### src/rtl/motor_pkg.sv
// motor_pkg: shared state encoding and constants for the stepper axis generator
package motor_pkg;
  typedef enum logic [1:0] {S_IDLE, S_DIR_SETUP, S_STEP_HIGH, S_STEP_LOW} state_t;
  localparam logic DIR_POS = 1'b1;
  localparam int COUNT_W = 32;
endpackage

### src/rtl/motor_step_timer.sv
// motor_step_timer: loadable down-counter, o_done while the count sits at zero
module motor_step_timer #(
  parameter int W = 8
) (
  input  logic         clk,
  input  logic         rst,
  input  logic         i_load,
  input  logic [W-1:0] i_load_val,
  output logic         o_done
);
  logic [W-1:0] r_count;
  always_ff @(posedge clk)
    r_count <= rst ? '0 : i_load ? i_load_val : r_count - W'(r_count != '0);
  assign o_done = r_count == '0;
endmodule

### src/rtl/motor_step_generator.sv
// motor_step_generator: turns a magnitude/direction command into STEP/DIR pulses for one axis
module motor_step_generator
  import motor_pkg::*;
#(
  parameter int STEP_PERIOD = 5000,
  parameter int PULSE_HIGH  = 100,
  parameter int DIR_SETUP   = 20
) (
  input  logic               PCLK,
  input  logic               PRESET,
  input  logic [COUNT_W-1:0] cmd_count,
  input  logic               cmd_dir,
  output logic [COUNT_W-1:0] count_out,
  output logic               dir_out,
  output logic               step,
  output logic               dir,
  output logic               busy
);
  localparam int TW = $clog2((STEP_PERIOD > DIR_SETUP ? STEP_PERIOD : DIR_SETUP) + 1);
  state_t r_state, w_next;
  logic [COUNT_W-1:0] r_count, w_count, r_pend_count;
  logic [COUNT_W:0] r_last_cmd;
  logic r_pend_dir, r_pend_valid, r_dir, w_dir, r_step;
  logic w_new, w_done, w_apply;
  logic [TW-1:0] w_load_val;
  assign w_new = {cmd_dir, cmd_count} != r_last_cmd;
  // Commands only take effect between whole pulses, never mid high or low phase
  assign w_apply = r_pend_valid && (r_state == S_IDLE || (r_state == S_STEP_LOW && w_done));
  always_comb begin
    w_next = r_state;
    w_count = r_count;
    w_dir = r_dir;
    case (r_state)
      S_DIR_SETUP: w_next = w_done ? S_STEP_HIGH : r_state;
      S_STEP_HIGH: begin
        w_next = w_done ? S_STEP_LOW : r_state;
        w_count = w_done ? r_count - COUNT_W'(r_count != '0) : r_count;
      end
      S_STEP_LOW: w_next = !w_done ? r_state : r_count == '0 ? S_IDLE : S_STEP_HIGH;
      default: w_next = r_state;
    endcase
    if (w_apply) begin
      w_count = r_pend_count;
      w_dir = r_pend_count == '0 ? r_dir : r_pend_dir;
      w_next = r_pend_count == '0 ? S_IDLE : r_pend_dir != r_dir ? S_DIR_SETUP : S_STEP_HIGH;
    end
  end
  assign w_load_val = w_next == S_DIR_SETUP ? TW'(DIR_SETUP - 1)
                    : w_next == S_STEP_HIGH ? TW'(PULSE_HIGH - 1)
                    : w_next == S_STEP_LOW  ? TW'(STEP_PERIOD - PULSE_HIGH - 1) : '0;
  motor_step_timer #(.W(TW)) u_timer (
    .clk(PCLK),
    .rst(PRESET),
    .i_load(w_next != r_state),
    .i_load_val(w_load_val),
    .o_done(w_done)
  );
  always_ff @(posedge PCLK) begin
    if (PRESET) begin
      r_state <= S_IDLE;
      r_count <= '0;
      r_dir <= DIR_POS;
      r_step <= 1'b0;
      r_last_cmd <= {DIR_POS, COUNT_W'(0)};
      r_pend_valid <= 1'b0;
      r_pend_count <= '0;
      r_pend_dir <= DIR_POS;
    end else begin
      r_state <= w_next;
      r_count <= w_count;
      r_dir <= w_dir;
      r_step <= w_next == S_STEP_HIGH;
      r_last_cmd <= {cmd_dir, cmd_count};
      r_pend_valid <= w_new || (r_pend_valid && !w_apply);
      if (w_new) begin
        r_pend_count <= cmd_count;
        r_pend_dir <= cmd_dir;
      end
    end
  end
  assign count_out = r_count;
  assign dir_out = r_dir;
  assign dir = r_dir;
  assign step = r_step;
  assign busy = r_state != S_IDLE;
endmodule
### config.mk
export PLATFORM = asap7
export DESIGN_NAME = motor_step_generator
export DESIGN_NICKNAME = d
export VERILOG_FILES = /design/src/rtl/motor_pkg.sv /design/src/rtl/motor_step_timer.sv /design/src/rtl/motor_step_generator.sv
export SDC_FILE = /design/constraint.sdc
export NUM_CORES = 1
export LEC_CHECK = 0
export BUFFER_PORTS_ARGS = -buffer_cell BUFx2_ASAP7_75t_R
export CAP_MARGIN = 20
export CORE_ASPECT_RATIO = 0.5
export CORE_UTILIZATION = 59
export CORNER = TC
export DETAILED_ROUTE_END_ITERATION = 16
export HOLD_SLACK_MARGIN = 6.0
export PLACE_DENSITY = 0.82
export REMOVE_ABC_BUFFERS = 1
export SLEW_MARGIN = 10
export SYNTH_ARGS = -nofsm -noshare
export SYNTH_HDL_FRONTEND = slang
export SYNTH_SLANG_ARGS = --single-unit
export TNS_END_PERCENT = 30
### constraint.sdc
# times in ps, capacitances in fF
create_clock -name PCLK -period 440 [get_ports PCLK]
set_input_delay 66 -clock PCLK [delete_from_list [all_inputs] [get_ports PCLK]]
set_output_delay 66 -clock PCLK [all_outputs]
set_load 2 [all_outputs]
==> results of run 1 <==
where the power goes:
part	switching, W	internal, W	leakage, nW
logic	0.000243	0.000238	53.4
clock network	0.000158	0.000196	7.30
registers	0.0000443	0.000371	26.2
final cells by class:
class / count / area [sq um]
Clock inverter: 13 / 2.60
Clock buffer: 19 / 3.78
Tap cell: 62 / 1.81
Timing Repair Buffer: 101 / 7.60
Multi-Input combinational cell: 412 / 45.8
Fill cell: 677 / 43.8
Sequential cell: 116 / 33.8
Inverter: 61 / 2.71
cells by family (layout without fill, tap and decap cells):
family	after synthesis	in the layout	synth area share
AO/OA/AOI/OAI	160	160	0.213
buffers and inverters	92	194	0.0649
AND/OR/NAND/NOR	208	208	0.242
flip-flops	116	116	0.397
XOR/XNOR	44	44	0.0834
synth_stat cells (4+ instances only):
| library cell | n |
|---|---|
| DFFHQNx1 | 116 |
| INVx1 | 58 |
| AND2x2 | 56 |
| AO21x1 | 40 |
| OA211x2 | 33 |
| XOR2x2 | 32 |
| NAND2x1 | 31 |
| OA21x2 | 27 |
| AND3x1 | 23 |
| AND4x1 | 23 |
| AOI21x1 | 22 |
| OR2x2 | 18 |
| BUFx2 | 17 |
| OR3x1 | 15 |
| AND5x1 | 13 |
| NOR2x1 | 10 |
| OA22x2 | 10 |
| XNOR2x2 | 9 |
| OAI21x1 | 8 |
| BUFx3 | 6 |
| AND4x2 | 5 |
| AND5x2 | 5 |
| NAND3x1 | 5 |
| OAI22x1 | 5 |
| AO32x1 | 4 |
| BUFx4f | 4 |
| BUFx6f | 4 |
per-layer routing:
metal | vias to the layer above | track usage | wire length, um
M1 | 2342 | - | -
M6 | 0 | 0 | 0
M2 | 3317 | 0.261 | 690
M7 | - | 0 | 0
M5 | 0 | 0.0316 | 52
M4 | 65 | 0.0315 | 195
M3 | 410 | 0.198 | 793
through the flow:
step	total power, W	utilization
after floorplan	0.000823	-
after global placement	0.000892	0.634
after detailed placement	0.000896	0.634
after CTS	0.00125	0.686
after global routing	0.00128	0.691
final	0.00125	0.691
flip-flops by register name, summed over array words and instances, names as in the netlist:
| signal | flops |
|---|---|
| r_pend_dir | 1 |
| u_timer.r_count | 13 |
| dir | 1 |
| count_out | 32 |
| step | 1 |
| r_last_cmd | 33 |
| r_pend_valid | 1 |
| r_state | 2 |
| r_pend_count | 32 |
cells in the final DEF, fill, tap and decap left out, types with 4 or more instances in the layout:
master          n
XOR2x2         32
OAI22x1         5
DFFHQNx1      116
OA211x2        33
OR3x1          15
INVx1          58
AO21x1         40
AND4x1         23
AND2x2         56
BUFx3           6
BUFx10         18
CKINVDCx5p33    5
AND5x1         13
XNOR2x2         9
BUFx2          93
OA21x2         27
AND4x2          5
OR2x2          18
AND3x1         23
NAND3x1         5
AOI21x1        22
OA22x2         10
AND5x2          5
AO32x1          4
NAND2x1        31
OAI21x1         8
NOR2x1         10
worst register-to-register path, stage by stage (launching register included):
cell and delay (ps):
DFFHQNx1 73, AND4x2 49, AND5x1 55, NAND3x1 29
AND3x1 48, NAND3x1 39, XNOR2x2 42, OAI22x1 14
how the worst max path moves through the flow:
stage / start / end / cells after the start
2_1_floorplan: cmd_count[6] / r_pend_count[8] / 7
3_3_place_gp: cmd_count[3] / r_pend_count[12] / 8
3_5_place_dp: cmd_count[3] / r_pend_count[12] / 8
4_1_cts: count_out[24] / count_out[27] / 7
5_1_grt: count_out[24] / count_out[27] / 7
6_report: count_out[24] / count_out[27] / 7
what timing repair did:
| action | CTS | global route |
|---|---|---|
| endpoints found under the hold margin | 14 | 9 |
| setup endpoints to repair | 0 | 0 |
| hold buffers | 14 | 9 |
==> results.rst, run 1 <==
.. list-table::
   :header-rows: 1

   * - Metric
     - Value
   * - Hold Crit Depth
     - 2
   * - Most frequent cell on the critical path
     - NAND3x1
   * - Via total after detailed routing
     - 6134
   * - Post-route standard cell area excluding fillers
     - 98.1 sq um
   * - Critical path endpoint category
     - flip-flop
   * - Height of the die
     - 10.5 um
   * - Sequence of cells on the critical path
     - AND4x2 > AND5x1 > NAND3x1 > AND3x1 > NAND3x1 > XNOR2x2 > OAI22x1
   * - Gp weighted congestion
     - 0.602
   * - # IOs
     - 71
   * - Data required time at the worst endpoint
     - 504 ps
   * - Area added between synthesis and finish
     - 15.2%
   * - Final min period
     - 367 ps
   * - Number of maximum-capacitance violations
     - 0
   * - Top cell family by delay on the critical path
     - simple AND/OR/NAND/NOR gates
   * - Synthesized area divided by synthesized cell count
     - 0.137 sq um
   * - Later-pin clock latency in the skew report
     - 84 ps
   * - Count of synthesis-stage warnings from yosys
     - 1
   * - Number of gates given a new drive strength after cts
     - 0
   * - Pin count of the biggest net entering global routing
     - 57
   * - Number of H-tree levels
     - 4
   * - Flip-flop cell with the highest count after synthesis
     - DFFHQNx1
   * - Syn Std Cell Area
     - 85.1 sq um
   * - Worst R2R Start
     - count_out[24]
   * - Count of mapped cells out of synthesis
     - 620
   * - Setup Buffers After CTS
     - 0
   * - Per-cell routed wire length
     - 2.21 um
   * - Count of different cell masters after synthesis
     - 41
   * - First-pass GRT wire length
     - 2.72 mm
   * - Area enclosed by the die boundary
     - 199 sq um
   * - Highest ir drop seen on vdd
     - 4.15 mV
   * - Clock buffer depth
     - 2
   * - IO Port Bufs
     - 70
   * - Drt total wl
     - 1.73 mm
   * - Die width
     - 19.0 um
   * - Starting Density
     - 0.600
   * - Final clock skew
     - 6.34 ps
   * - Critical register-to-register path endpoint
     - count_out[27]
   * - Number of cells after detailed placement
     - 729
   * - Via/cell ratio
     - 7.82
   * - Leading area contributor after synthesis
     - DFFHQNx1
   * - Worst hold path startpoint
     - cmd_count[7]
   * - Core area
     - 142 sq um
   * - Pre-CTS setup slack
     - 73.2 ps
   * - Worst Setup Slack, final
     - 72.8 ps
   * - Instance area after placement
     - 90.0 sq um
   * - Vias in the first global route
     - 5506
   * - Number of cells in the finished layout apart from fillers
     - 784
   * - Remaining DRCs
     - 0
   * - Asr flop ratio synth
     - 0
   * - Worst-path clk slew
     - 16 ps
   * - Number of antenna-violating nets in the routed design
     - 0
   * - Remaining max-slew budget at the tightest pin
     - 0.619
   * - Final worst-path cycle share
     - 0.834
   * - RSZ-0062 raised after global routing
     - false
   * - End point of the most critical hold path
     - r_last_cmd[7]
   * - GRT Util Overall
     - 0.107
   * - Cell types with the largest area share after synthesis
     - DFFHQNx1, XOR2x2, AND2x2, OA211x2, AO21x1
   * - Pre-antenna DRT Iters
     - 4
   * - Final setup fails
     - 0
   * - Buffering stage count on the worst path with inverters included
     - 0
   * - Crit path kind
     - flip-flop to flip-flop
   * - Fmax
     - 2720 MHz
   * - TritonCTS buffer count
     - 17
   * - Share of the synthesized area in the top cell type
     - 0.397
   * - CTS Sinks
     - 116
   * - Startpoint class of the critical path
     - flip-flop
   * - Cell at the slowest stage of the critical path
     - DFFHQNx1
   * - Fraction of the yosys area taken by sequential cells
     - 0.397
   * - Critical Path AT
     - 432 ps
   * - Fraction of final layout cells with drive strength greater than 1
     - 0.467
   * - Floorplan row count
     - 31
   * - Final Max Slew Viols
     - 0
   * - Violation count after the first detailed-route iteration
     - 179
   * - Power density normalized to cell area
     - 12700 mW/mm^2
   * - Slew @ Worst Pin
     - 122 ps
   * - Maximum fanout along the worst path
     - 8
   * - DP Wirelength
     - 1.24 mm
   * - Flip-flop and latch count after synthesis
     - 116
   * - Final-layout setup total negative slack
     - 0 ps
   * - Total global routing overflow
     - 0
   * - Hold violation count in the final report
     - 0
   * - Leak
     - 86.8 nW
   * - Final #Nets
     - 744
   * - Diode insertion count for antenna repair
     - 0
   * - Hold Path Class
     - input pin to flip-flop
   * - CTS root buf
     - BUFx4
   * - Length in cells of the worst reg-to-reg path
     - 7
   * - R2R setup slack
     - 73 ps
   * - CTS tree
     - built
   * - Status
     - completed
   * - Largest incremental delay on the critical path
     - 73 ps
   * - Worst hold margin
     - 8.42 ps
Power figures use the tool's default switching activity.
==> run 2: changes to the inputs <==
==> constraint.sdc (replaced) <==
# times in ps, capacitances in fF
create_clock -name PCLK -period 380 [get_ports PCLK]
set_input_delay 57 -clock PCLK [delete_from_list [all_inputs] [get_ports PCLK]]
set_output_delay 57 -clock PCLK [all_outputs]
set_load 2 [all_outputs]
==> run 2 against run 1 <==
Net effect: die area unchanged; highest routed layer unchanged; wire length is 1.5% higher; maximum frequency up 3.3%; largest power group unchanged; largest cell class unchanged.
==> results.rst, run 2 (same netlist as run 1, synthesis figures left out) <==
.. list-table::
   :header-rows: 1

   * - Metric
     - Value
   * - CTS root buf
     - BUFx4 (unchanged)
   * - Violation count after the first detailed-route iteration
     - 171 (was 179)
   * - Status
     - completed (unchanged)
   * - Diode insertion count for antenna repair
     - 0 (unchanged)
   * - Critical register-to-register path endpoint
     - count_out[6] (was count_out[27])
   * - Total global routing overflow
     - 0 (unchanged)
   * - Number of flip-flops under the largest register name
     - 33 (unchanged)
   * - Final-layout setup total negative slack
     - 0 ps (unchanged)
   * - Remaining max-slew budget at the tightest pin
     - 0.374 (was 0.619)
   * - Length in cells of the worst reg-to-reg path
     - 7 (unchanged)
   * - Area enclosed by the die boundary
     - 199 sq um (unchanged)
   * - First-pass GRT wire length
     - 2.76 mm (was 2.72 mm)
   * - Leak
     - 92.5 nW (was 86.8 nW)
   * - Worst setup path startpoint
     - count_out[18] (was count_out[24])
   * - Worst-path clk slew
     - 16 ps (about the same)
   * - Hold Path Class
     - input pin to flip-flop (unchanged)
   * - CTS Sinks
     - 116 (unchanged)
   * - TritonCTS buffer count
     - 17 (unchanged)
   * - Hold violation count in the final report
     - 0 (unchanged)
   * - Worst hold margin
     - 9.39 ps (was 8.42 ps)
   * - Starting Density
     - 0.600 (unchanged)
   * - RSZ-0062 raised after global routing
     - false (unchanged)
   * - R2R setup slack
     - 25 ps (was 73 ps)
   * - Area added between synthesis and finish
     - 18.3% (was 15.2%)
   * - Final min period
     - 355 ps (was 367 ps)
   * - Fmax
     - 2810 MHz (was 2720 MHz)
   * - Die width
     - 19.0 um (unchanged)
   * - # IOs
     - 71 (unchanged)
   * - Maximum fanout along the worst path
     - 11 (was 8)
   * - Critical path endpoint category
     - flip-flop (unchanged)
   * - Clock buffer depth
     - 2 (unchanged)
   * - Final #Nets
     - 772 (was 744)
   * - Final worst-path cycle share
     - 0.936 (was 0.834)
   * - Height of the die
     - 10.5 um (unchanged)
   * - Pin count of the biggest net entering global routing
     - 83 (was 57)
   * - IO Port Bufs
     - 70 (unchanged)
   * - Gp weighted congestion
     - 0.609 (was 0.602)
   * - Floorplan row count
     - 31 (unchanged)
   * - Later-pin clock latency in the skew report
     - 88 ps (was 84 ps)
   * - CTS tree
     - built (unchanged)
   * - Final Max Slew Viols
     - 0 (unchanged)
   * - DP Wirelength
     - 1.25 mm (was 1.24 mm)
   * - Pre-antenna DRT Iters
     - 4 (unchanged)
   * - Worst R2R Start
     - count_out[18] (was count_out[24])
   * - Via total after detailed routing
     - 6268 (was 6134)
   * - Remaining DRCs
     - 0 (unchanged)
   * - Crit path kind
     - flip-flop to flip-flop (unchanged)
   * - Number of antenna-violating nets in the routed design
     - 0 (unchanged)
   * - Number of maximum-capacitance violations
     - 0 (unchanged)
   * - Layout Utilization
     - 0.710 (was 0.691)
   * - Drt total wl
     - 1.76 mm (was 1.73 mm)
   * - Number of H-tree levels
     - 4 (unchanged)
   * - Final clock skew
     - 10.2 ps (was 6.34 ps)
   * - Most frequent cells in the layout
     - DFFHQNx1, BUFx2, INVx1 (unchanged)
   * - Fraction of final layout cells with drive strength greater than 1
     - 0.487 (was 0.467)
   * - Power density normalized to cell area
     - 15500 mW/mm^2 (was 12700 mW/mm^2)
   * - Startpoint class of the critical path
     - flip-flop (unchanged)
   * - Core area
     - 142 sq um (unchanged)
   * - Data required time at the worst endpoint
     - 449 ps (was 504 ps)
   * - Capture point of the worst path
     - count_out[6] (was count_out[27])
   * - Setup Buffers After CTS
     - 0 (unchanged)
   * - Vias in the first global route
     - 5694 (was 5506)
   * - Largest register by flop count
     - r_last_cmd (unchanged)
   * - Critical Path AT
     - 425 ps (was 432 ps)
   * - Per-cell routed wire length
     - 2.17 um (was 2.21 um)
   * - Final setup fails
     - 0 (unchanged)
   * - GRT Util Overall
     - 0.110 (was 0.107)
   * - Commonest non-fill, non-tap cell in the layout
     - DFFHQNx1 (unchanged)
   * - Highest ir drop seen on vdd
     - 5.10 mV (was 4.15 mV)
   * - Fill cell total of the finished layout
     - 677 (unchanged)
   * - Slew @ Worst Pin
     - 200 ps (was 122 ps)
   * - Via/cell ratio
     - 7.72 (was 7.82)
==> run 2: cell count changes in the layout (fill, tap and decap cells not counted), sizes merged <==
cell and delta:
BUF +32, CKINVDC -4
==> run 2: area by class of cell <==
type                    instances  area, sq um  share of cell area
clock buffers                  23         5.44              0.0540
inverters                      61         2.71              0.0269
well taps                      62         1.81              0.0180
repair buffers                129         9.90              0.0983
multi-input cells             412         45.8               0.454
flip-flops and latches        116         33.8               0.336
clock inverters                 9         1.25              0.0125
==> run 2: per-stage QoR <==
step	std cells	setup WS, ps	instance area [sq um]	total power, W
after detailed placement	747	31.9	91.6	0.00106
after global routing	812	17.3	101	0.00159
final	812	24.5	101	0.00156
after global placement	747	33.8	91.6	0.00106
after floorplan	589	-11.8	82.3	0.000952
after CTS	812	33.1	101	0.00155
==> run 2: report_power, final <==
group	switching (W)	internal, W	total [W]
clock network	0.000174	0.000317	0.000491
registers	0.0000440	0.000429	0.000474
logic	0.000296	0.000296	0.000592
==> run 2: per-layer routing <==
metal	vias to the layer above	track usage	wire length [um]
M7	-	0	0
M6	0	0	0
M5	0	0.0333	56
M4	73	0.0344	206
M3	443	0.205	807
M2	3354	0.263	688
M1	2398	-	-
==> run 2: timing repair <==
action	4_1_cts	5_1_grt
gates resized for setup	0	0
endpoints found under the hold margin	33	0
hold buffers	33	0
==> run 2: how the worst min path moves through the flow <==
stage | start | end | slack (ps) | cells after the start
2_1_floorplan | PRESET | count_out[10] | 52 | 1
3_3_place_gp | count_out[5] | count_out[5] | 71 | 2
3_5_place_dp | r_pend_valid | r_pend_valid | 72 | 2
4_1_cts | PRESET | r_pend_valid | 9 | 2
5_1_grt | PRESET | r_pend_valid | 7 | 2
6_report | cmd_count[20] | r_last_cmd[20] | 9 | 3
==> run 2: critical path, stage by stage, from the launching register on <==
cell	delay [ps]
DFFHQNx1	67
AND4x2	47
AND5x2	47
AO31x2	36
NOR3x1	48
AND2x2	41
XNOR2x2	30
AO21x1	18
